[src/rtl/object_spawn_dispatcher_pkg.sv]
// object_spawn_dispatcher_pkg: shared field widths, object codes, FSM states and helpers for the spawn dispatcher
package object_spawn_dispatcher_pkg;
  localparam int DIR_W = 3;
  localparam int POS_W = 10;
  localparam int SPEED_W = 5;
  localparam int TIME_W = 8;
  localparam int TRIG_W = 2;
  localparam int SIZE_W = 10;
  localparam int SCALE_FACTOR_BITS = 3;
  typedef enum logic [DIR_W-1:0] {
    DIR_UP, DIR_UP_RIGHT, DIR_RIGHT, DIR_DOWN_RIGHT,
    DIR_DOWN, DIR_DOWN_LEFT, DIR_LEFT, DIR_UP_LEFT
  } dir_e;
  typedef enum logic [TRIG_W-1:0] {
    TRIG_NONE, TRIG_DISPLAY_BOX, TRIG_SCREEN
  } trig_e;
  typedef struct packed {
    logic [DIR_W-1:0]   direction;
    logic [POS_W-1:0]   pos_x;
    logic [POS_W-1:0]   pos_y;
    logic [SPEED_W-1:0] speed;
    logic [TIME_W-1:0]  destroy_time;
    logic [TRIG_W-1:0]  destroy_trigger;
    logic [SIZE_W-1:0]  w;
    logic [SIZE_W-1:0]  h;
  } obj_params_t;
  localparam logic [2:0] ST_IDLE = 3'd0;
  localparam logic [2:0] ST_SELECT = 3'd1;
  localparam logic [2:0] ST_LOAD = 3'd2;
  localparam logic [2:0] ST_WAIT_ACK = 3'd3;
  localparam logic [2:0] ST_RELEASE = 3'd4;
  function automatic logic [7:0] sat_inc(input logic [7:0] v);
    return (v == 8'hFF) ? v : v + 8'd1;
  endfunction
endpackage

[src/rtl/object_spawn_dispatcher_if.sv]
// object_spawn_dispatcher_if: spawn request channel plus the per-slot load/ack bus
// slave  = dispatcher view: takes spawn_* and slot_free/slot_update, drives spawn_ready, obj_* and strobes
// master = sequencer/slot-bank view, the mirror image
interface object_spawn_dispatcher_if
  import object_spawn_dispatcher_pkg::*;
#(
  parameter int N_SLOTS = 8
);
  logic                spawn_valid;
  logic                spawn_ready;
  logic [DIR_W-1:0]    spawn_direction;
  logic [POS_W-1:0]    spawn_pos_x;
  logic [POS_W-1:0]    spawn_pos_y;
  logic [SPEED_W-1:0]  spawn_speed;
  logic [TIME_W-1:0]   spawn_destroy_time;
  logic [TRIG_W-1:0]   spawn_destroy_trigger;
  logic [SIZE_W-1:0]   spawn_w;
  logic [SIZE_W-1:0]   spawn_h;
  logic [N_SLOTS-1:0]  slot_free;
  logic [N_SLOTS-1:0]  slot_update;
  logic [N_SLOTS-1:0]  sync_object_position_n;
  logic [DIR_W-1:0]    obj_direction;
  logic [POS_W-1:0]    obj_pos_x;
  logic [POS_W-1:0]    obj_pos_y;
  logic [SPEED_W-1:0]  obj_speed;
  logic [TIME_W-1:0]   obj_destroy_time;
  logic [TRIG_W-1:0]   obj_destroy_trigger;
  logic [SIZE_W-1:0]   obj_w;
  logic [SIZE_W-1:0]   obj_h;
  modport slave (
    input  spawn_valid, spawn_direction, spawn_pos_x, spawn_pos_y, spawn_speed,
           spawn_destroy_time, spawn_destroy_trigger, spawn_w, spawn_h,
           slot_free, slot_update,
    output spawn_ready, sync_object_position_n,
           obj_direction, obj_pos_x, obj_pos_y, obj_speed,
           obj_destroy_time, obj_destroy_trigger, obj_w, obj_h
  );
  modport master (
    output spawn_valid, spawn_direction, spawn_pos_x, spawn_pos_y, spawn_speed,
           spawn_destroy_time, spawn_destroy_trigger, spawn_w, spawn_h,
           slot_free, slot_update,
    input  spawn_ready, sync_object_position_n,
           obj_direction, obj_pos_x, obj_pos_y, obj_speed,
           obj_destroy_time, obj_destroy_trigger, obj_w, obj_h
  );
endinterface

[src/rtl/object_spawn_dispatcher_free_slot_picker.sv]
// free_slot_picker: lowest-set-bit priority encoder over the available-slot mask
// i_avail: available slots; o_index: lowest available index; o_any: at least one available
module free_slot_picker #(
  parameter int N_SLOTS = 8
) (
  input  logic [N_SLOTS-1:0] i_avail,
  output logic [3:0]         o_index,
  output logic               o_any
);
  always_comb begin
    o_index = '0;
    for (int k = N_SLOTS - 1; k >= 0; k--) o_index = i_avail[k] ? 4'(k) : o_index;
  end
  assign o_any = |i_avail;
endmodule

[src/rtl/object_spawn_dispatcher.sv]
// object_spawn_dispatcher: accepts spawn requests, loads the lowest free object slot via its active-low strobe
// i_clk_calculation/i_reset: clock and async active-high reset; bus: spawn channel and slot load bus (slave)
// o_active_slot: slot being loaded; o_busy: not idle; o_drop_count: saturating drops/aborts; o_load_error: timeout pulse
module object_spawn_dispatcher
  import object_spawn_dispatcher_pkg::*;
#(
  parameter int N_SLOTS = 8,
  parameter int ACK_TIMEOUT = 15,
  parameter int DROP_WHEN_FULL = 1
) (
  input  logic                       i_clk_calculation,
  input  logic                       i_reset,
  object_spawn_dispatcher_if.slave   bus,
  output logic [3:0]                 o_active_slot,
  output logic                       o_busy,
  output logic [7:0]                 o_drop_count,
  output logic                       o_load_error
);
  logic [2:0]         r_state, w_next;
  obj_params_t        r_obj;
  logic [N_SLOTS-1:0] r_reserved, r_strobe_n, w_avail, w_pick_mask, w_act_mask;
  logic [3:0]         r_active, w_pick;
  logic [7:0]         r_cnt, r_drops;
  logic               r_err, w_any, w_accept, w_sel_ok, w_drop, w_ack, w_timeout;
  // reserved masks slots already handed out whose free flag has not dropped yet
  assign w_avail = bus.slot_free & ~r_reserved;
  free_slot_picker #(.N_SLOTS(N_SLOTS)) u_picker (
    .i_avail (w_avail),
    .o_index (w_pick),
    .o_any   (w_any)
  );
  assign w_pick_mask = N_SLOTS'(1) << w_pick;
  assign w_act_mask = N_SLOTS'(1) << r_active;
  assign w_accept = bus.spawn_valid && r_state == ST_IDLE;
  assign w_sel_ok = r_state == ST_SELECT && w_any;
  assign w_drop = r_state == ST_SELECT && !w_any && DROP_WHEN_FULL != 0;
  assign w_ack = r_state == ST_WAIT_ACK && |(bus.slot_update & w_act_mask);
  // r_cnt counts strobe-low cycles including LOAD, so the strobe is low ACK_TIMEOUT+1 cycles; ack wins a tie
  assign w_timeout = r_state == ST_WAIT_ACK && !w_ack && r_cnt == 8'(ACK_TIMEOUT);
  always_comb begin
    w_next = ST_IDLE;
    case (r_state)
      ST_IDLE:     w_next = w_accept ? ST_SELECT : ST_IDLE;
      ST_SELECT:   w_next = w_any ? ST_LOAD : (DROP_WHEN_FULL != 0) ? ST_IDLE : ST_SELECT;
      ST_LOAD:     w_next = ST_WAIT_ACK;
      ST_WAIT_ACK: w_next = (w_ack || w_timeout) ? ST_RELEASE : ST_WAIT_ACK;
      default:     w_next = ST_IDLE;
    endcase
  end
  always_ff @(posedge i_clk_calculation or posedge i_reset)
    if (i_reset) begin
      r_state <= ST_IDLE;
      r_obj <= '0;
      r_reserved <= '0;
      r_strobe_n <= '1;
      r_active <= '0;
      r_cnt <= '0;
      r_drops <= '0;
      r_err <= 1'b0;
    end else begin
      r_state <= w_next;
      r_obj <= w_accept ? {bus.spawn_direction, bus.spawn_pos_x, bus.spawn_pos_y, bus.spawn_speed,
                           bus.spawn_destroy_time, bus.spawn_destroy_trigger, bus.spawn_w, bus.spawn_h} : r_obj;
      r_reserved <= (r_reserved & bus.slot_free & ~(w_timeout ? w_act_mask : '0)) | (w_sel_ok ? w_pick_mask : '0);
      r_strobe_n <= w_sel_ok ? ~w_pick_mask : (w_ack || w_timeout) ? '1 : r_strobe_n;
      r_active <= w_sel_ok ? w_pick : r_active;
      r_cnt <= r_state == ST_LOAD ? 8'd1 : r_state == ST_WAIT_ACK ? r_cnt + 8'd1 : r_cnt;
      r_drops <= (w_drop || w_timeout) ? sat_inc(r_drops) : r_drops;
      r_err <= w_timeout;
    end
  assign bus.spawn_ready = r_state == ST_IDLE;
  assign bus.sync_object_position_n = r_strobe_n;
  assign bus.obj_direction = r_obj.direction;
  assign bus.obj_pos_x = r_obj.pos_x;
  assign bus.obj_pos_y = r_obj.pos_y;
  assign bus.obj_speed = r_obj.speed;
  assign bus.obj_destroy_time = r_obj.destroy_time;
  assign bus.obj_destroy_trigger = r_obj.destroy_trigger;
  assign bus.obj_w = r_obj.w;
  assign bus.obj_h = r_obj.h;
  assign o_active_slot = r_active;
  assign o_busy = r_state != ST_IDLE;
  assign o_drop_count = r_drops;
  assign o_load_error = r_err;
endmodule

[src/flat_wrapper.sv]
// flat-port wrapper written by rule: the top's interface ports become plain ports
module object_spawn_dispatcher_flat import object_spawn_dispatcher_pkg::*;
#(
  parameter int N_SLOTS = 8,
  parameter int ACK_TIMEOUT = 15,
  parameter int DROP_WHEN_FULL = 1
)
  (i_clk_calculation, i_reset, o_active_slot, o_busy, o_drop_count, o_load_error, bus_spawn_valid, bus_spawn_direction, bus_spawn_pos_x, bus_spawn_pos_y, bus_spawn_speed, bus_spawn_destroy_time, bus_spawn_destroy_trigger, bus_spawn_w, bus_spawn_h, bus_slot_free, bus_slot_update, bus_spawn_ready, bus_sync_object_position_n, bus_obj_direction, bus_obj_pos_x, bus_obj_pos_y, bus_obj_speed, bus_obj_destroy_time, bus_obj_destroy_trigger, bus_obj_w, bus_obj_h);
  object_spawn_dispatcher_if #(.N_SLOTS(N_SLOTS)) bus_i ();
  input  logic i_clk_calculation;
  input  logic i_reset;
  output logic [3:0] o_active_slot;
  output logic o_busy;
  output logic [7:0] o_drop_count;
  output logic o_load_error;
  input wire logic [$bits(bus_i.spawn_valid)-1:0] bus_spawn_valid;
  input wire logic [$bits(bus_i.spawn_direction)-1:0] bus_spawn_direction;
  input wire logic [$bits(bus_i.spawn_pos_x)-1:0] bus_spawn_pos_x;
  input wire logic [$bits(bus_i.spawn_pos_y)-1:0] bus_spawn_pos_y;
  input wire logic [$bits(bus_i.spawn_speed)-1:0] bus_spawn_speed;
  input wire logic [$bits(bus_i.spawn_destroy_time)-1:0] bus_spawn_destroy_time;
  input wire logic [$bits(bus_i.spawn_destroy_trigger)-1:0] bus_spawn_destroy_trigger;
  input wire logic [$bits(bus_i.spawn_w)-1:0] bus_spawn_w;
  input wire logic [$bits(bus_i.spawn_h)-1:0] bus_spawn_h;
  input wire logic [$bits(bus_i.slot_free)-1:0] bus_slot_free;
  input wire logic [$bits(bus_i.slot_update)-1:0] bus_slot_update;
  output wire logic [$bits(bus_i.spawn_ready)-1:0] bus_spawn_ready;
  output wire logic [$bits(bus_i.sync_object_position_n)-1:0] bus_sync_object_position_n;
  output wire logic [$bits(bus_i.obj_direction)-1:0] bus_obj_direction;
  output wire logic [$bits(bus_i.obj_pos_x)-1:0] bus_obj_pos_x;
  output wire logic [$bits(bus_i.obj_pos_y)-1:0] bus_obj_pos_y;
  output wire logic [$bits(bus_i.obj_speed)-1:0] bus_obj_speed;
  output wire logic [$bits(bus_i.obj_destroy_time)-1:0] bus_obj_destroy_time;
  output wire logic [$bits(bus_i.obj_destroy_trigger)-1:0] bus_obj_destroy_trigger;
  output wire logic [$bits(bus_i.obj_w)-1:0] bus_obj_w;
  output wire logic [$bits(bus_i.obj_h)-1:0] bus_obj_h;
  assign bus_i.spawn_valid = bus_spawn_valid;
  assign bus_i.spawn_direction = bus_spawn_direction;
  assign bus_i.spawn_pos_x = bus_spawn_pos_x;
  assign bus_i.spawn_pos_y = bus_spawn_pos_y;
  assign bus_i.spawn_speed = bus_spawn_speed;
  assign bus_i.spawn_destroy_time = bus_spawn_destroy_time;
  assign bus_i.spawn_destroy_trigger = bus_spawn_destroy_trigger;
  assign bus_i.spawn_w = bus_spawn_w;
  assign bus_i.spawn_h = bus_spawn_h;
  assign bus_i.slot_free = bus_slot_free;
  assign bus_i.slot_update = bus_slot_update;
  assign bus_spawn_ready = bus_i.spawn_ready;
  assign bus_sync_object_position_n = bus_i.sync_object_position_n;
  assign bus_obj_direction = bus_i.obj_direction;
  assign bus_obj_pos_x = bus_i.obj_pos_x;
  assign bus_obj_pos_y = bus_i.obj_pos_y;
  assign bus_obj_speed = bus_i.obj_speed;
  assign bus_obj_destroy_time = bus_i.obj_destroy_time;
  assign bus_obj_destroy_trigger = bus_i.obj_destroy_trigger;
  assign bus_obj_w = bus_i.obj_w;
  assign bus_obj_h = bus_i.obj_h;
  object_spawn_dispatcher #(.N_SLOTS(N_SLOTS), .ACK_TIMEOUT(ACK_TIMEOUT), .DROP_WHEN_FULL(DROP_WHEN_FULL)) u_core (.i_clk_calculation(i_clk_calculation), .i_reset(i_reset), .bus(bus_i), .o_active_slot(o_active_slot), .o_busy(o_busy), .o_drop_count(o_drop_count), .o_load_error(o_load_error));
endmodule
[config.mk]
export PLATFORM = asap7
export DESIGN_NAME = object_spawn_dispatcher_flat
export DESIGN_NICKNAME = d
export VERILOG_FILES = /design/src/rtl/object_spawn_dispatcher_pkg.sv /design/src/rtl/object_spawn_dispatcher_if.sv /design/src/rtl/object_spawn_dispatcher_free_slot_picker.sv /design/src/rtl/object_spawn_dispatcher.sv /design/src/flat_wrapper.sv
export SDC_FILE = /design/constraint.sdc
export NUM_CORES = 1
export LEC_CHECK = 0
export ABC_AREA = 1
export ABC_CLOCK_PERIOD_IN_PS = 1142
export BUFFER_PORTS_ARGS = -buffer_cell BUFx4_ASAP7_75t_R
export CAP_MARGIN = 20
export CORE_UTILIZATION = 40
export CORNER = TC
export CTS_BUF_LIST = BUFx4_ASAP7_75t_R BUFx8_ASAP7_75t_R BUFx16f_ASAP7_75t_R
export CTS_CLUSTER_DIAMETER = 15
export DETAILED_ROUTE_END_ITERATION = 10
export SLEW_MARGIN = 0
export SYNTH_ARGS = -nofsm -noshare
export SYNTH_HDL_FRONTEND = slang
export SYNTH_SLANG_ARGS = --single-unit
[constraint.sdc]
# times in ps, capacitances in fF
create_clock -name i_clk_calculation -period 1142 [get_ports i_clk_calculation]
set_clock_uncertainty 5 [all_clocks]
set_input_delay 57.1 -clock i_clk_calculation [delete_from_list [all_inputs] [get_ports i_clk_calculation]]
set_output_delay 57.1 -clock i_clk_calculation [all_outputs]
set_load 1 [all_outputs]
; ---- After elaboration in Yosys (flattened, before gate mapping)
; Index checks and enable logic that the tools add are counted.
[word_totals]
inputBits = 77
elab_cells = 68
romBits = 0
mem_bits_rw = 0
regBits = 98
out_inout_bits = 81
latchBits = 0
mem_count = 0
[classes]
div = 0
order_cmp = 0
eq_ne = 5
mul = 0
n_shift = 2
reduce_logical = 17
n_bitwise = 9
muxes = 18
n_addsub = 2
[ops]
columns = cell, n
row1 = 8-bit 2-to-1 mux, 6
row2 = 8-bit AND, 4
row3 = 4-bit 2-to-1 mux, 7
row4 = 8-bit inverter, 3
row5 = 8-bit by 1-bit adder with 8-bit output (second input constant), 2
row6 = 8-bit OR reduction, 2
row7 = 1-bit by 4-bit left shift with 8-bit output (first input constant), 2
row8 = 3-bit one-hot mux with 4 select lines, 1
row9 = 8-bit by 4-bit == test with 1-bit output (second input constant), 1
row10 = 8-bit == test (second input constant), 1
row11 = 8-bit OR, 1
row12 = 3-bit by 2-bit == test with 1-bit output (second input constant), 2
row13 = 1-bit logical AND, 6
row14 = 3-bit 2-to-1 mux, 2
row15 = 2-bit nonzero test, 2
row16 = 3-bit by 1-bit == test with 1-bit output (second input constant), 1
row17 = 3-bit zero test, 1
row18 = 3-bit nonzero test, 1
row19 = 1-bit zero test, 2
row20 = 1-bit logical OR, 2
row21 = 2-bit 2-to-1 mux, 1
row22 = 2-bit AND reduction, 1
row23 = 1-bit 2-to-1 mux, 1
row24 = 1-bit inverter, 1

; ---- Logic depth before layout (Yosys ltp)
; Gate-level depths: netlist (run 1).
[depth]
depth_word = 13
ltp_mapped = 10
mapped_depth_nobuf = 10

; ---- Cells and area by module
; Synthesis (run 1) repeated with hierarchy kept, for this count alone.
[unflattened]
cells_unflattened = 587
hier_area_um2 = 79.680
[modules_own_cells]
columns = mod, cells_each, instances, area_per_inst_um2, seq_area_each_um2
row1 = object_spawn_dispatcher, 563, 1, 77.595, 37.150
row2 = free_slot_picker, 24, 1, 2.085, 0.000

; ---- Least setup slack after synthesis (run 1)
; No wires, ideal clock.
[synth_path]
path_kind = register -> register
start = register u_core.r_drops[0], in the netlist u_core.o_drop_count[0]
end = register u_core.r_drops[1], in the netlist u_core.o_drop_count[1]
period_less_slack_ps = 294.5
path_stages_with_launch = 11
path_slack_ps = 847.5
t_arrival_ps = 266.1
setup_ps = 23.4
path_buffers = 0
required_time_ps = 1113.6
cell_sequence = DFFASRHQNx1 > NOR2x2 > NAND2x2 > NOR2x2 > NAND2x2 > NOR2x2 > NAND2x2 > NOR2x2 > INVx3 > NAND3x1 > NAND2x1
[synth_between]
elab_chain_cells = 3
word_cells_on_any_way = 4
classes_between = add/sub (1) / eq/ne (1) / bitwise (1) / reduce/logical (1)
[synth_lines]
columns = element, line_no
row1 = start: declaration, object_spawn_dispatcher.sv:23  ; logic [7:0] r_cnt, r_drops;
row2 = start signal: assignment, object_spawn_dispatcher.sv:68  ; r_drops <= (w_drop || w_timeout) ? sat_inc(r_drops) : r_drops;
row3 = "parallel branches: the longest is 3 deep, another holds 8-bit by 1-bit adder with 8-bit output", -
; Several ways; the timed one is not identified.
; A chain may end at the register's enable or synchronous reset.

; ---- Worst setup path in the final report (run 1)
[layout_path]
start = register u_core.r_state[2]
end = output bus_spawn_ready
[layout_between]
elab_chain_cells = 1
[layout_lines]
columns = element, line_no
row1 = start: declaration, object_spawn_dispatcher.sv:19  ; logic [2:0] r_state, w_next;
row2 = start signal: assignment, object_spawn_dispatcher.sv:61  ; r_state <= w_next;
row3 = 3-bit zero test, object_spawn_dispatcher.sv:71  ; assign bus.spawn_ready = r_state == ST_IDLE;
row4 = end: declaration, flat_wrapper.sv:27  ; output wire logic [$bits(bus_i.spawn_ready)-1:0] bus_spawn_ready;
; Every way passes these cells.

==> results.md, run 1 <==
- Summing all placed instances gives a cell area of 99.0 µm².
- CTS built an H-tree with a depth of 3.
- The number of pins exceeding their max-slew limit in the final report is 0.
- The layout cell share with drive strength beyond 1 is 27.3%.
- The kind of cell adding the most delay to the critical path is buffers and inverters.
- In the layout the commonest cells are BUFx4_ASAP7_75t_R (165), INVx1_ASAP7_75t_R (123), DFFASRHQNx1_ASAP7_75t_R (97), TIEHIx1_ASAP7_75t_R (97), AO21x1_ASAP7_75t_R (69).
- In this run the tightest slew margin relative to its limit is 34.6%.
- The total power of the final layout is 462 µW.
- The clock tree from TritonCTS is done.
- From synthesis to final layout, the design area changed by 29.2%.
- The port buffer count is 156.
- The worst hold path belongs to the class in2async.
- TritonCTS created 9 clock buffers.
- The placeable core region is 191 µm².
- The average detailed-routed wire length per instance is 1.82 µm.
- Fill cells in the final layout number 1038.
- The die boundary width is 16.0 µm.
- The clock reaches the later pin of the worst-skew pair after 66 ps.
- The root buffer cell is BUFx4_ASAP7_75t_R.
- The signal on the critical path passes through AND3x1, BUFx3, BUFx4.
- Timing analysis after detailed placement gives a worst setup slack of 793 ps.
- The number of nets in the layout is 893.
- The final global-route overflow total is 0.
- The smallest clock period supported by the final layout is computed as 369 ps.
- On the worst path, the slowest cell contributes a delay of 74 ps.
- The floorplan step defined a die boundary enclosing 254 µm².
- The final critical path takes up 32.3% of the cycle.
- The post-route worst setup slack is 773 ps.
- The flow ran to the end, and the final reports show no timing, DRC or antenna violations.
- Across every metal layer, demand over resource in global routing totals 8.10%.
- The first global-routing pass estimated 2640 µm of wire.
- The DRC violations left is 0.
- The DRC marker count from the first detailed-route iteration is 129.
- The number of hold-slack violations in the final timing report is 0.
- The buffering stage count on the worst path with inverters included is 2.
- At the worst endpoint, the arrival time is 307 ps.
- For this design, the CTS-stage hold fixing added 0 buffers.
- The library cell used most frequently in the layout, excluding fill and tap cells, is BUFx4_ASAP7_75t_R.
- The via count of the first global-routing pass was 5304.
- Counting distinct cell types in the post-synthesis netlist gives 31.
- The tightest hold path in the finished design has a slack of 16.9 ps.
- The clock drives 97 sinks.
- The power per unit of standard cell area is 4590 mW/mm².
- Across the run, the number of max-cap violations was 0.
- After technology mapping, the gate count stands at 575.
- The wire-length estimate of the detail-placed layout is 1260 µm.
- The kind of start point of the critical path is a flop.
- Setup violations remaining at the end of the flow were counted as 0.
- Summed over all layers, the routed wires come to 1680 µm.
- After clock tree synthesis, the clock-pin slew on the worst setup and hold paths is 29 ps.
- The final route contains 5648 vias.
- Entering global routing, the biggest net connects 61 pins.
- For this configuration, the core starts out at a cell density of 40.7%.
- At the pin with the least slew margin, the transition time is 209 ps.
- The highest-delay cell along the critical path is DFFASRHQNx1_ASAP7_75t_R.
- Measured along the y axis, the die boundary spans 16.0 µm.
- The number of gates given a new drive strength after cts is 0.
- 158 I/O pins were placed.
- Derived from the worst setup path, the maximum achievable clock frequency is 2710 MHz.
- The final sum of negative setup slack is 0 ps.
- Of all nets on the critical path, the largest fanout is 60.
- The detail route stage leaves a number of antenna-violating nets equal to 0.
- The mapped cell area is 77.9 µm².
- The leakage power figure is 72.2 nW.
- The count of warnings emitted by yosys is 1.
- The total of flip-flops plus latches after synthesis is 97.
- The critical path is of the reg2out type.
- The largest vdd supply drop is 1.09 mV.
- The final estimated routing congestion in global placement is 0.574.
- The first TritonRoute pass finished after 3 iterations.
- Using the TritonRoute via totals, the vias-per-cell ratio works out to 6.13.
- The post-CTS setup-driven buffer insertion count is 0.
- The required time at the endpoint of the critical path is 1080 ps.
- The cell area after layout is 101 µm².
- The number of buffers on the longest clock path is 2.
- Setup repair after global routing left no endpoint under its margin.
- The mean area per synthesized cell is 0.135 µm².
- The worst setup path is captured at a primary output.
- The portion of the post-synthesis area used by sequential elements is 47.2%.
- The repair_antennas step left the layout with diodes totalling 0.
- The number of placement rows is 51.
-- path summary, 6_finish.rpt --
check	from	slack (ps)	depth (start not counted)	endpoint
min in group i_clk_calculation	bus_spawn_speed[1]	21	3	u_core.bus.obj_speed[1]
min	i_reset	17	2	u_core.bus.obj_h[0]
min reg2reg	u_core.bus.sync_object_position_n[2]	51	1	u_core.bus.sync_object_position_n[2]
max in group asynchronous	i_reset	934	3	u_core.bus.sync_object_position_n[4]
max	u_core.r_state[2]	773	3	bus_spawn_ready
max reg2reg	u_core.o_active_slot[2]	793	9	u_core.o_drop_count[6]
-- synthesized netlist by cell type --
| library cell | number | share of area [%] |
|---|---|---|
| TIEHIx1_ASAP7_75t_R | 1 | 0.056 |
| XOR2x2_ASAP7_75t_R | 7 | 1.4 |
| TIELOx1_ASAP7_75t_R | 1 | 0.056 |
| NOR2x2_ASAP7_75t_R | 8 | 1.5 |
| AND2x2_ASAP7_75t_R | 11 | 1.2 |
| BUFx12f_ASAP7_75t_R | 2 | 0.67 |
| AND3x2_ASAP7_75t_R | 2 | 0.26 |
| INVx6_ASAP7_75t_R | 1 | 0.15 |
| AND3x1_ASAP7_75t_R | 64 | 7.2 |
| INVx3_ASAP7_75t_R | 1 | 0.094 |
| INVx1_ASAP7_75t_R | 125 | 7.0 |
| AND4x1_ASAP7_75t_R | 3 | 0.39 |
| OAI22x1_ASAP7_75t_R | 1 | 0.19 |
| AOI21x1_ASAP7_75t_R | 12 | 1.8 |
| BUFx6f_ASAP7_75t_R | 1 | 0.19 |
| INVx2_ASAP7_75t_R | 5 | 0.37 |
| AO21x1_ASAP7_75t_R | 69 | 7.8 |
| DFFASRHQNx1_ASAP7_75t_R | 97 | 47 |
| AO32x1_ASAP7_75t_R | 4 | 0.60 |
| NOR3x1_ASAP7_75t_R | 5 | 1.0 |
| NAND2x2_ASAP7_75t_R | 11 | 2.1 |
| BUFx2_ASAP7_75t_R | 21 | 2.0 |
| OA21x2_ASAP7_75t_R | 1 | 0.13 |
| NOR2x1_ASAP7_75t_R | 28 | 3.1 |
| OAI21x1_ASAP7_75t_R | 26 | 3.9 |
| INVx4_ASAP7_75t_R | 1 | 0.11 |
| OR3x1_ASAP7_75t_R | 1 | 0.11 |
| NAND3x1_ASAP7_75t_R | 20 | 4.1 |
| AO22x1_ASAP7_75t_R | 1 | 0.17 |
| INVx5_ASAP7_75t_R | 1 | 0.13 |
| NAND2x1_ASAP7_75t_R | 44 | 4.9 |
-- worst register-to-register path, delay by kind of cell, from the launching register on --
family                 cells  stage delay (ps)
buffers and inverters      1               39
flip-flops                 1              118
AND/OR/NAND/NOR            6              102
AO/OA/AOI/OAI              2               68
-- report_power, final --
group	switching, mW	internal (mW)	total [mW]
clock network	0.0351	0.0170	0.0521
logic	0.126	0.119	0.245
registers	0.0209	0.144	0.165
-- flip-flops by register name (all words and copies together) (netlist names) --
| name | count |
|---|---|
| u_core.bus.obj_destroy_time | 8 |
| u_core.o_drop_count | 8 |
| u_core.bus.obj_pos_y | 10 |
| u_core.bus.obj_h | 10 |
| u_core.o_active_slot | 3 |
| u_core.r_cnt | 8 |
| u_core.r_reserved | 8 |
| u_core.bus.sync_object_position_n | 8 |
| u_core.bus.obj_destroy_trigger | 2 |
| u_core.bus.obj_pos_x | 10 |
| u_core.bus.obj_speed | 5 |
| u_core.o_load_error | 1 |
| u_core.bus.obj_w | 10 |
| u_core.bus.obj_direction | 3 |
| u_core.r_state | 3 |
-- cells by family (layout without fill, tap and decap cells) --
family          Yosys count  in the layout  share of synthesized area, %
other cells               2             98                         0.112
xor+xnor                  7              7                          1.44
flops                    97             97                          47.2
simple gates            197            197                          26.0
buf+inv                 158            307                          10.7
compound gates          114            114                          14.5
-- layout make-up --
| class | count | area, µm² | area share, % |
|---|---|---|---|
| tie | 98 | 4.29 | 4.26 |
| tap | 102 | 2.97 | 2.96 |
| timing repair buffer | 158 | 16.1 | 16.0 |
| sequential | 97 | 36.8 | 36.5 |
| inverter | 134 | 6.18 | 6.14 |
| clock buffer | 9 | 0.919 | 0.913 |
| clock inverter | 6 | 0.729 | 0.724 |
| multi-input combinational | 318 | 32.7 | 32.5 |
-- through the flow --
stage | std cells | util [%]
final | 922 | 52.7
after global routing | 922 | 52.7
after CTS | 922 | 52.7
after detailed placement | 907 | 51.8
after global placement | 907 | 51.8
after floorplan | 671 | -
-- metal layers --
| metal | vias up | wire (µm) | global-route usage (%) | share of wire, % |
|---|---|---|---|---|
| M4 | 74 | 185 | 2.32 | 11 |
| M5 | 0 | 66 | 2.59 | 3.9 |
| M6 | 0 | 0 | 0 | 0 |
| M2 | 3068 | 689 | 20.4 | 41 |
| M1 | 2173 | - | - | - |
| M3 | 333 | 738 | 14.7 | 44 |
| M7 | - | 0 | 0 | 0 |
No activity file was read; power rests on OpenSTA's default activity.
==> run 2, diff against run 1 <==
--- a/config.mk
+++ b/config.mk
@@ -6,7 +6,7 @@
 export NUM_CORES = 1
 export LEC_CHECK = 0
 export ABC_AREA = 1
-export ABC_CLOCK_PERIOD_IN_PS = 1142
+export ABC_CLOCK_PERIOD_IN_PS = 300
 export BUFFER_PORTS_ARGS = -buffer_cell BUFx4_ASAP7_75t_R
 export CAP_MARGIN = 20
 export CORE_UTILIZATION = 40
@@ -14,6 +14,7 @@
 export CTS_BUF_LIST = BUFx4_ASAP7_75t_R BUFx8_ASAP7_75t_R BUFx16f_ASAP7_75t_R
 export CTS_CLUSTER_DIAMETER = 15
 export DETAILED_ROUTE_END_ITERATION = 10
+export PLACE_DENSITY = 0.67
 export SLEW_MARGIN = 0
 export SYNTH_ARGS = -nofsm -noshare
 export SYNTH_HDL_FRONTEND = slang
==> constraint.sdc (replaced) <==
# times in ps, capacitances in fF
create_clock -name i_clk_calculation -period 300 [get_ports i_clk_calculation]
set_clock_uncertainty 5 [all_clocks]
set_input_delay 15 -clock i_clk_calculation [delete_from_list [all_inputs] [get_ports i_clk_calculation]]
set_output_delay 15 -clock i_clk_calculation [all_outputs]
set_load 1 [all_outputs]
==> run 2 against run 1 <==
Total power increased to 4.1 times the previous value. Combinational power increased to 4.4 times the previous value. Setup slack got worse by 770 ps. Via count increased by 16%. Register-to-register slack got worse by 790 ps. Final cell count increased by 18%. Global-route usage increased by 1.0 points. Die area unchanged. Largest cell class unchanged. Sequential share of layout area decreased by 4.4 points. Sequential power increased to 3.6 times the previous value. Non-clock buffer count increased by 167. First-iteration DRC count increased by 10%.
==> results.md, run 2 (synthesized netlist as in run 1, its figures left out) <==
- The largest vdd supply drop is 4.79 mV (was 1.09 mV).
- The slew at the pin closest to its max-slew limit is 149 ps (was 209 ps).
- The number of pins exceeding their max-slew limit in the final report came to 0 (unchanged).
- The detailed-placement wirelength estimate is 1330 µm (was 1260 µm).
- The time the final worst path needs with I/O delays and setup is 297 ps.
- The class of the most critical setup path is reg2reg (was reg2out).
- The final estimated routing congestion in global placement is 0.594 (was 0.574).
- The endpoint arrival time on the critical path is 340 ps (was 307 ps).
- The die outline height was 16.0 µm (unchanged).
- The number of buffers on the longest clock path is 2 (unchanged).
- The minimum hold slack is 5.37 ps (was 16.9 ps).
- The largest stage delay on the critical path is 66 ps (was 74 ps).
- The M3 routed wirelength came to 916 µm (was 738 µm).
- The routed length on M4 came to 219 µm (was 185 µm).
- The leading cell type in the layout, fill and taps excluded is BUFx4_ASAP7_75t_R (unchanged).
- The number of placement rows came to 51 (unchanged).
- The level count of the clock H-tree is 3 (unchanged).
- The die boundary width is 16.0 µm (unchanged).
- The overall die area came to 254 µm² (unchanged).
- The DRC violations left is 0 (unchanged).
- The highest-delay cell along the critical path is DFFASRHQNx1_ASAP7_75t_R (unchanged).
- The maximum number of pins on one net before global-route repair is 61 (unchanged).
- The count of max-cap constraint violations is 0 (unchanged).
- The cell count after placement is 926 (was 907).
- The overall fraction of global-route tracks in use is 9.10% (was 8.10%).
- The post-route worst setup slack is 3.38 ps (was 773 ps).
- The remaining antenna violation count after routing is 0 (unchanged).
- The final sum of negative setup slack is 0 ps (unchanged).
- The setup-violating endpoint count in the final report is 0 (unchanged).
- The wire length on M2 is 712 µm (was 689 µm).
- The number of hold-slack violations in the final timing report is 0 (unchanged).
- The buffering stage count on the worst path with inverters included is 1 (was 2).
- The leakage power figure was 88.4 nW (was 72.2 nW).
- The required time at the endpoint of the critical path was 344 ps (was 1080 ps).
- Unrepaired setup endpoints after global routing: true (was false).
- The total clock buffers created by CTS is 9 (unchanged).
- The number of nets in the layout is 1060 (was 893).
- The kind of start point of the critical path is a flop (unchanged).
- The most numerous cell type found on the critical path is NOR2x2_ASAP7_75t_R.
- The average detailed-routed wire length per instance is 1.75 µm (was 1.82 µm).
- The initial standard-cell utilization of the core is 40.7% (unchanged).
- The root buffer cell is BUFx4_ASAP7_75t_R (unchanged).
- Status: finished, final reports clean (unchanged).
- The power per unit of standard cell area is 16600 mW/mm² (was 4590 mW/mm²).
- The placeable core region came to 191 µm² (unchanged).
- The layout cell share with drive strength beyond 1 is 39.9% (was 27.3%).
- Most frequent cells in the layout: BUFx4_ASAP7_75t_R (166), BUFx2_ASAP7_75t_R (137), INVx1_ASAP7_75t_R (122), DFFASRHQNx1_ASAP7_75t_R (97), TIEHIx1_ASAP7_75t_R (97) (was BUFx4_ASAP7_75t_R (165), INVx1_ASAP7_75t_R (123), DFFASRHQNx1_ASAP7_75t_R (97), TIEHIx1_ASAP7_75t_R (97), AO21x1_ASAP7_75t_R (69)).
- The placement-stage cell area is 101 µm² (was 99.0 µm²).
- The number of sinks on the clock net is 97 (unchanged).
- The cell area after layout is 114 µm² (was 101 µm²).
- The worst max-slew margin expressed relative to the limit came to 53.6% (was 34.6%).
- The area of the multi-input gates is 32.8 µm² (was 32.7 µm²).
- The DRC marker count from the first detailed-route iteration came to 142 (was 129).
- The via count of the first global-routing pass was 6263 (was 5304).
- The final global-route overflow total was 0 (unchanged).
- The number of detailed-route iterations in the first pass was 3 (unchanged).
- The non-filler instance count after layout is 1090 (was 922).
- The kind of end point of the critical path is a flop (was primary output).
- The maximum fanout count along the critical path is 8 (was 60).
- The antenna diode instance count is 0 (unchanged).
- The total wirelength of the detailed-routed design is 1910 µm (was 1680 µm).
- Chain of cells forming the critical path: BUFx6f, NOR2x2, NAND2x2, NOR2x2, NOR2x2, NAND2x2, NOR2x2, AOI21x1, OAI21x1, NAND2x1 (was AND3x1, BUFx3, BUFx4).
- The total via count after detailed routing is 6555 (was 5648).
- The average vias per placed instance came to 6.01 (was 6.13).
- The worst hold-check path type is in2reg (was in2async).
- The first-pass GRT wire length came to 3000 µm (was 2640 µm).
- The top-level I/O count came to 158 (unchanged).
- The worst path uses 98.9% of the clock period.
- The register clock-pin slew on the reported worst setup and hold paths is 32 ps (was 29 ps).
- The setup slack after placement was -6.44 ps (was 793 ps).
- The clock tree from TritonCTS was done (unchanged).
- The clock latency on the worst-skew pair was 68 ps (was 66 ps).
- The footprint of the flip-flops and latches came to 36.8 µm² (unchanged).
- The maximum clock rate is 3370 MHz.
- The port buffer count is 156 (unchanged).
- The fill cell instance count of the final layout is 970 (was 1038).
- The signed area change from the synthesized netlist to the final layout is 46.8% (was 29.2%).
- The kind of cell adding the most delay to the critical path is simple AND/OR/NAND/NOR gates (was buffers and inverters).
run 2: final timing paths:
kind	slack, ps	from	cells after the start	endpoint
hold / removal	5	bus_spawn_valid	4	u_core.r_state[0]
min in group asynchronous	8	i_reset	5	u_core.bus.sync_object_position_n[3]
hold reg to reg	51	u_core.bus.sync_object_position_n[1]	1	u_core.bus.sync_object_position_n[1]
setup / recovery	3	u_core.o_active_slot[0]	10	u_core.o_drop_count[6]
setup reg to reg	3	u_core.o_active_slot[0]	10	u_core.o_drop_count[6]
max in group asynchronous	205	i_reset	6	u_core.o_active_slot[1]
run 2: metrics by stage:
step	power [mW]	utilization (%)
6_report	1.90	59.8
5_1_grt	1.97	59.8
4_1_cts	1.89	59.4
3_5_place_dp	1.63	52.9
3_3_place_gp	1.61	52.9
2_1_floorplan	1.28	-
run 2: timing repair:
item | 4_1_cts | 5_1_grt
hold buffers | 137 | 0
setup buffers | 4 | 6
hold endpoints to repair | 93 | 0
pin swaps | 6 | 22
endpoints found under the setup margin | 8 | 26
cloned | 0 | 1
resized for setup | 1 | 5
run 2: layout make-up:
type / instances / share of cell area [%]
Sequential cell: 97 / 32.2
Multi-Input combinational cell: 318 / 28.7
Timing Repair Buffer: 325 / 25.8
Inverter: 134 / 5.42
Tie cell: 98 / 3.75
Tap cell: 102 / 2.60
Clock inverter: 7 / 0.842
Clock buffer: 9 / 0.803
run 2: per-layer routing:
metal | vias to the layer above | share of wire, % | GRT usage (%)
M1 | 2508 | - | -
M2 | 3544 | 37 | 21.2
M3 | 442 | 48 | 18.6
M4 | 61 | 11 | 2.43
M5 | 0 | 3.0 | 2.15
M6 | 0 | 0 | 0
M7 | - | 0 | 0
run 2: report_power, final:
| group | internal, mW | switching [mW] |
|---|---|---|
| clock | 0.0702 | 0.148 |
| sequential | 0.548 | 0.0526 |
| combinational | 0.539 | 0.543 |
| total | 1.16 | 0.743 |
run 2: worst reg2reg max path: stages (launching register included):
cell,delay [ps]
DFFASRHQNx1_ASAP7_75t_R,66
BUFx6f_ASAP7_75t_R,28
NOR2x2_ASAP7_75t_R,20
NAND2x2_ASAP7_75t_R,16
NOR2x2_ASAP7_75t_R,14
NOR2x2_ASAP7_75t_R,13
NAND2x2_ASAP7_75t_R,17
NOR2x2_ASAP7_75t_R,16
AOI21x1_ASAP7_75t_R,44
OAI21x1_ASAP7_75t_R,21
NAND2x1_ASAP7_75t_R,16
==> run 3, diff against run 2 <==
--- a/config.mk
+++ b/config.mk
@@ -6,15 +6,14 @@
 export NUM_CORES = 1
 export LEC_CHECK = 0
 export ABC_AREA = 1
-export ABC_CLOCK_PERIOD_IN_PS = 300
+export ABC_CLOCK_PERIOD_IN_PS = 303
 export BUFFER_PORTS_ARGS = -buffer_cell BUFx4_ASAP7_75t_R
 export CAP_MARGIN = 20
 export CORE_UTILIZATION = 40
 export CORNER = TC
-export CTS_BUF_LIST = BUFx4_ASAP7_75t_R BUFx8_ASAP7_75t_R BUFx16f_ASAP7_75t_R
+export CTS_BUF_LIST = BUFx16f_ASAP7_75t_R
 export CTS_CLUSTER_DIAMETER = 15
 export DETAILED_ROUTE_END_ITERATION = 10
-export PLACE_DENSITY = 0.67
 export SLEW_MARGIN = 0
 export SYNTH_ARGS = -nofsm -noshare
 export SYNTH_HDL_FRONTEND = slang
==> constraint.sdc (replaced) <==
# times in ps, capacitances in fF
create_clock -name i_clk_calculation -period 303 [get_ports i_clk_calculation]
set_clock_uncertainty 5 [all_clocks]
set_input_delay 15.15 -clock i_clk_calculation [delete_from_list [all_inputs] [get_ports i_clk_calculation]]
set_output_delay 15.15 -clock i_clk_calculation [all_outputs]
set_load 1 [all_outputs]
==> run 3 against run 2 <==
Clock-buffer cell count unchanged. Hold slack worse by 3.0 ps. Non-clock buffer count is 131 lower. Critical path type unchanged.
==> results.md, run 3 (synthesized netlist as in run 1, its figures left out) <==
- The switching fraction of total power came to 36.8% (was 39.1%).
- The worst max-slew margin expressed relative to the limit is 61.1% (was 53.6%).
- The total power of the final layout was 2.03 mW (was 1.90 mW).
- The signed area change from the synthesized netlist to the final layout is 36.4% (was 46.8%).
- The antenna diode instance count came to 0 (unchanged).
- The sink of the worst hold path is u_core.r_reserved[2] (was u_core.r_state[0]).
- The kind of end point of the critical path is a flop (unchanged).
- The final period utilization is 97.1% (was 98.9%).
- The clock tree from TritonCTS is done (unchanged).
- The average vias per placed instance is 6.04 (was 6.01).
- The non-filler instance count after layout is 959 (was 1090).
- The level count of the clock H-tree came to 3 (unchanged).
- The minimum hold slack is 2.41 ps (was 5.37 ps).
- The final estimated routing congestion in global placement is 0.563 (was 0.594).
- The time the final worst path needs with I/O delays and setup is 294 ps (was 297 ps).
- The first element of the critical path is u_core.r_cnt[1] (was u_core.o_active_slot[0]).
- The clock latency on the worst-skew pair came to 49 ps (was 68 ps).
- The power spent charging and discharging nets is 746 µW (was 743 µW).
- Most frequent cells in the layout: BUFx4_ASAP7_75t_R (156), INVx1_ASAP7_75t_R (122), DFFASRHQNx1_ASAP7_75t_R (97), TIEHIx1_ASAP7_75t_R (97), AO21x1_ASAP7_75t_R (69) (was BUFx4_ASAP7_75t_R (166), BUFx2_ASAP7_75t_R (137), INVx1_ASAP7_75t_R (122), DFFASRHQNx1_ASAP7_75t_R (97), TIEHIx1_ASAP7_75t_R (97)).
- The maximum fanout count along the critical path is 8 (unchanged).
- The power per unit of standard cell area was 19100 mW/mm² (was 16600 mW/mm²).
- The worst setup slack for register-to-register paths was 9 ps (was 3 ps).
- The overall fraction of global-route tracks in use is 8.49% (was 9.10%).
- The class of the most critical setup path was reg2reg (unchanged).
- The reg-to-reg critical path startpoint is u_core.r_cnt[1] (was u_core.o_active_slot[0]).
- The leading cell type in the layout, fill and taps excluded is BUFx4_ASAP7_75t_R (unchanged).
- The via count of the first global-routing pass is 5516 (was 6263).
- The maximum number of pins on one net before global-route repair is 51 (was 61).
- The worst hold path depth came to 5 (was 4).
- The port buffer count came to 156 (unchanged).
- The die outline height is 16.0 µm (unchanged).
- The fill cell instance count of the final layout is 1039 (was 970).
- The first-pass GRT wire length is 2740 µm (was 3000 µm).
- The DRC marker count from the first detailed-route iteration is 78 (was 142).
- The worst hold-check path type is in2reg (unchanged).
- The overall die area came to 254 µm² (unchanged).
- The die boundary width was 16.0 µm (unchanged).
- The total wirelength of the detailed-routed design came to 1740 µm (was 1910 µm).
- The count of max-cap constraint violations is 0 (unchanged).
- The setup-violating endpoint count in the final report is 0 (unchanged).
- The number of buffers on the longest clock path was 2 (unchanged).
- The sequential group share of total power is 29.6% (was 31.6%).
- The hold path startpoint is bus_slot_free[2] (was bus_spawn_valid).
- The DRC violations left is 0 (unchanged).
- The total clock buffers created by CTS came to 9 (unchanged).
- The maximum clock rate is 3400 MHz (was 3370 MHz).
- The number of hold-slack violations in the final timing report is 0 (unchanged).
- The final global-route overflow total is 0 (unchanged).
- The cell count after placement is 925 (was 926).
- The number of pins exceeding their max-slew limit in the final report is 0 (unchanged).
- The required time at the endpoint of the critical path was 327 ps (was 344 ps).
- The slew at the pin closest to its max-slew limit is 124 ps (was 149 ps).
- The endpoint arrival time on the critical path was 318 ps (was 340 ps).
- The number of detailed-route iterations in the first pass was 4 (was 3).
- The top-level I/O count is 158 (unchanged).
- The remaining antenna violation count after routing is 0 (unchanged).
- The combinational fraction of design power came to 51.2% (was 56.9%).
- The kind of start point of the critical path was a flop (unchanged).
- The register clock-pin slew on the reported worst setup and hold paths is 13 ps (was 32 ps).
- The initial standard-cell utilization of the core is 40.7% (unchanged).
- The leakage power figure was 82.4 nW (was 88.4 nW).
- Status: finished, final reports clean (unchanged).
- The number of nets in the layout is 929 (was 1060).
- The average detailed-routed wire length per instance came to 1.81 µm (was 1.75 µm).
- The placeable core region was 191 µm² (unchanged).
- The number of sinks on the clock net is 97 (unchanged).
- The worst-case reg-to-reg path depth is 7 (was 10).
- The clock network fraction of design power came to 19.3% (was 11.5%).
- The worst reg2reg path endpoint is u_core.o_drop_count[7] (was u_core.o_drop_count[6]).
- The detailed-placement wirelength estimate is 1350 µm (was 1330 µm).
- The root buffer cell is BUFx16f_ASAP7_75t_R (was BUFx4_ASAP7_75t_R).
- The internal power component came to 1.28 mW (was 1.16 mW).
- The number of placement rows is 51 (unchanged).
- The total via count after detailed routing is 5790 (was 6555).
- The layout cell share with drive strength beyond 1 is 30.6% (was 39.9%).
- The largest vdd supply drop is 7.44 mV (was 4.79 mV).
[run 3: per-layer routing]
layer  track usage (%)  vias up  wire (µm)  share of wire, %
M7                   0        -          0                 0
M6                   0        0          0                 0
M5                2.62        0         77               4.4
M4                2.79       71        186                11
M3                16.0      333        792                46
M2                20.4     3140        680                39
M1                   -     2246          -                 -
[run 3: per-stage QoR]
| step | instance area [µm²] | TNS [ps] | util [%] | setup slack [ps] |
|---|---|---|---|---|
| finish | 106 | 0 | 55.6 | 8.92 |
| global route | 106 | -5.81 | 55.6 | -1.44 |
| CTS | 105 | 0 | 54.8 | 0.160 |
| detailed placement | 101 | -4.46 | 52.8 | -1.18 |
| global placement | 101 | 0 | 52.8 | 4.57 |
| floorplan | 82.1 | 0 | - | 8.49 |
[run 3: worst max path at each step]
stage / endpoint / slack (ps) / cells past startpoint
after floorplan: u_core.o_drop_count[1] / 8 / 10
after global placement: u_core.o_drop_count[5] / 5 / 10
after detailed placement: u_core.o_drop_count[2] / -1 / 10
after CTS: u_core.o_drop_count[0] / 0.2 / 10
after global routing: u_core.o_drop_count[0] / -1 / 10
final: u_core.o_drop_count[7] / 9 / 7
[run 3: worst max-delay path: stages, from the launching register on]
cell and delay (ps):
DFFASRHQNx1_ASAP7_75t_R 69, NOR2x1_ASAP7_75t_R 23, AND3x2_ASAP7_75t_R 39, AND3x2_ASAP7_75t_R 34
BUFx3_ASAP7_75t_R 24, AOI21x1_ASAP7_75t_R 34, BUFx3_ASAP7_75t_R 33, OAI21x1_ASAP7_75t_R 11
[run 3: repair_timing]
item,4_1_cts,5_1_grt
hold endpoints to repair,32,3
setup buffers,0,14
endpoints found under the setup margin,0,9
hold buffers,1,3
resized for setup,0,1
[run 3: cell type report]
cell class | instances | area (µm²) | share of cell area (%)
clock inverter | 7 | 0.773 | 0.728
tie | 98 | 4.29 | 4.04
inverter | 134 | 6.20 | 5.83
timing repair buffer | 194 | 19.7 | 18.5
sequential | 97 | 36.8 | 34.6
multi-input combinational | 318 | 32.7 | 30.8
clock buffer | 9 | 2.89 | 2.72
tap | 102 | 2.97 | 2.80
[run 3: power groups by stage]
stage	registers [mW]	clock network (mW)	logic (mW)
after global placement	0.606	0	0.993
after detailed placement	0.608	0	1.00
final	0.599	0.390	1.04
after global routing	0.606	0.408	1.09
after CTS	0.600	0.395	1.01
after floorplan	0.608	0	0.660
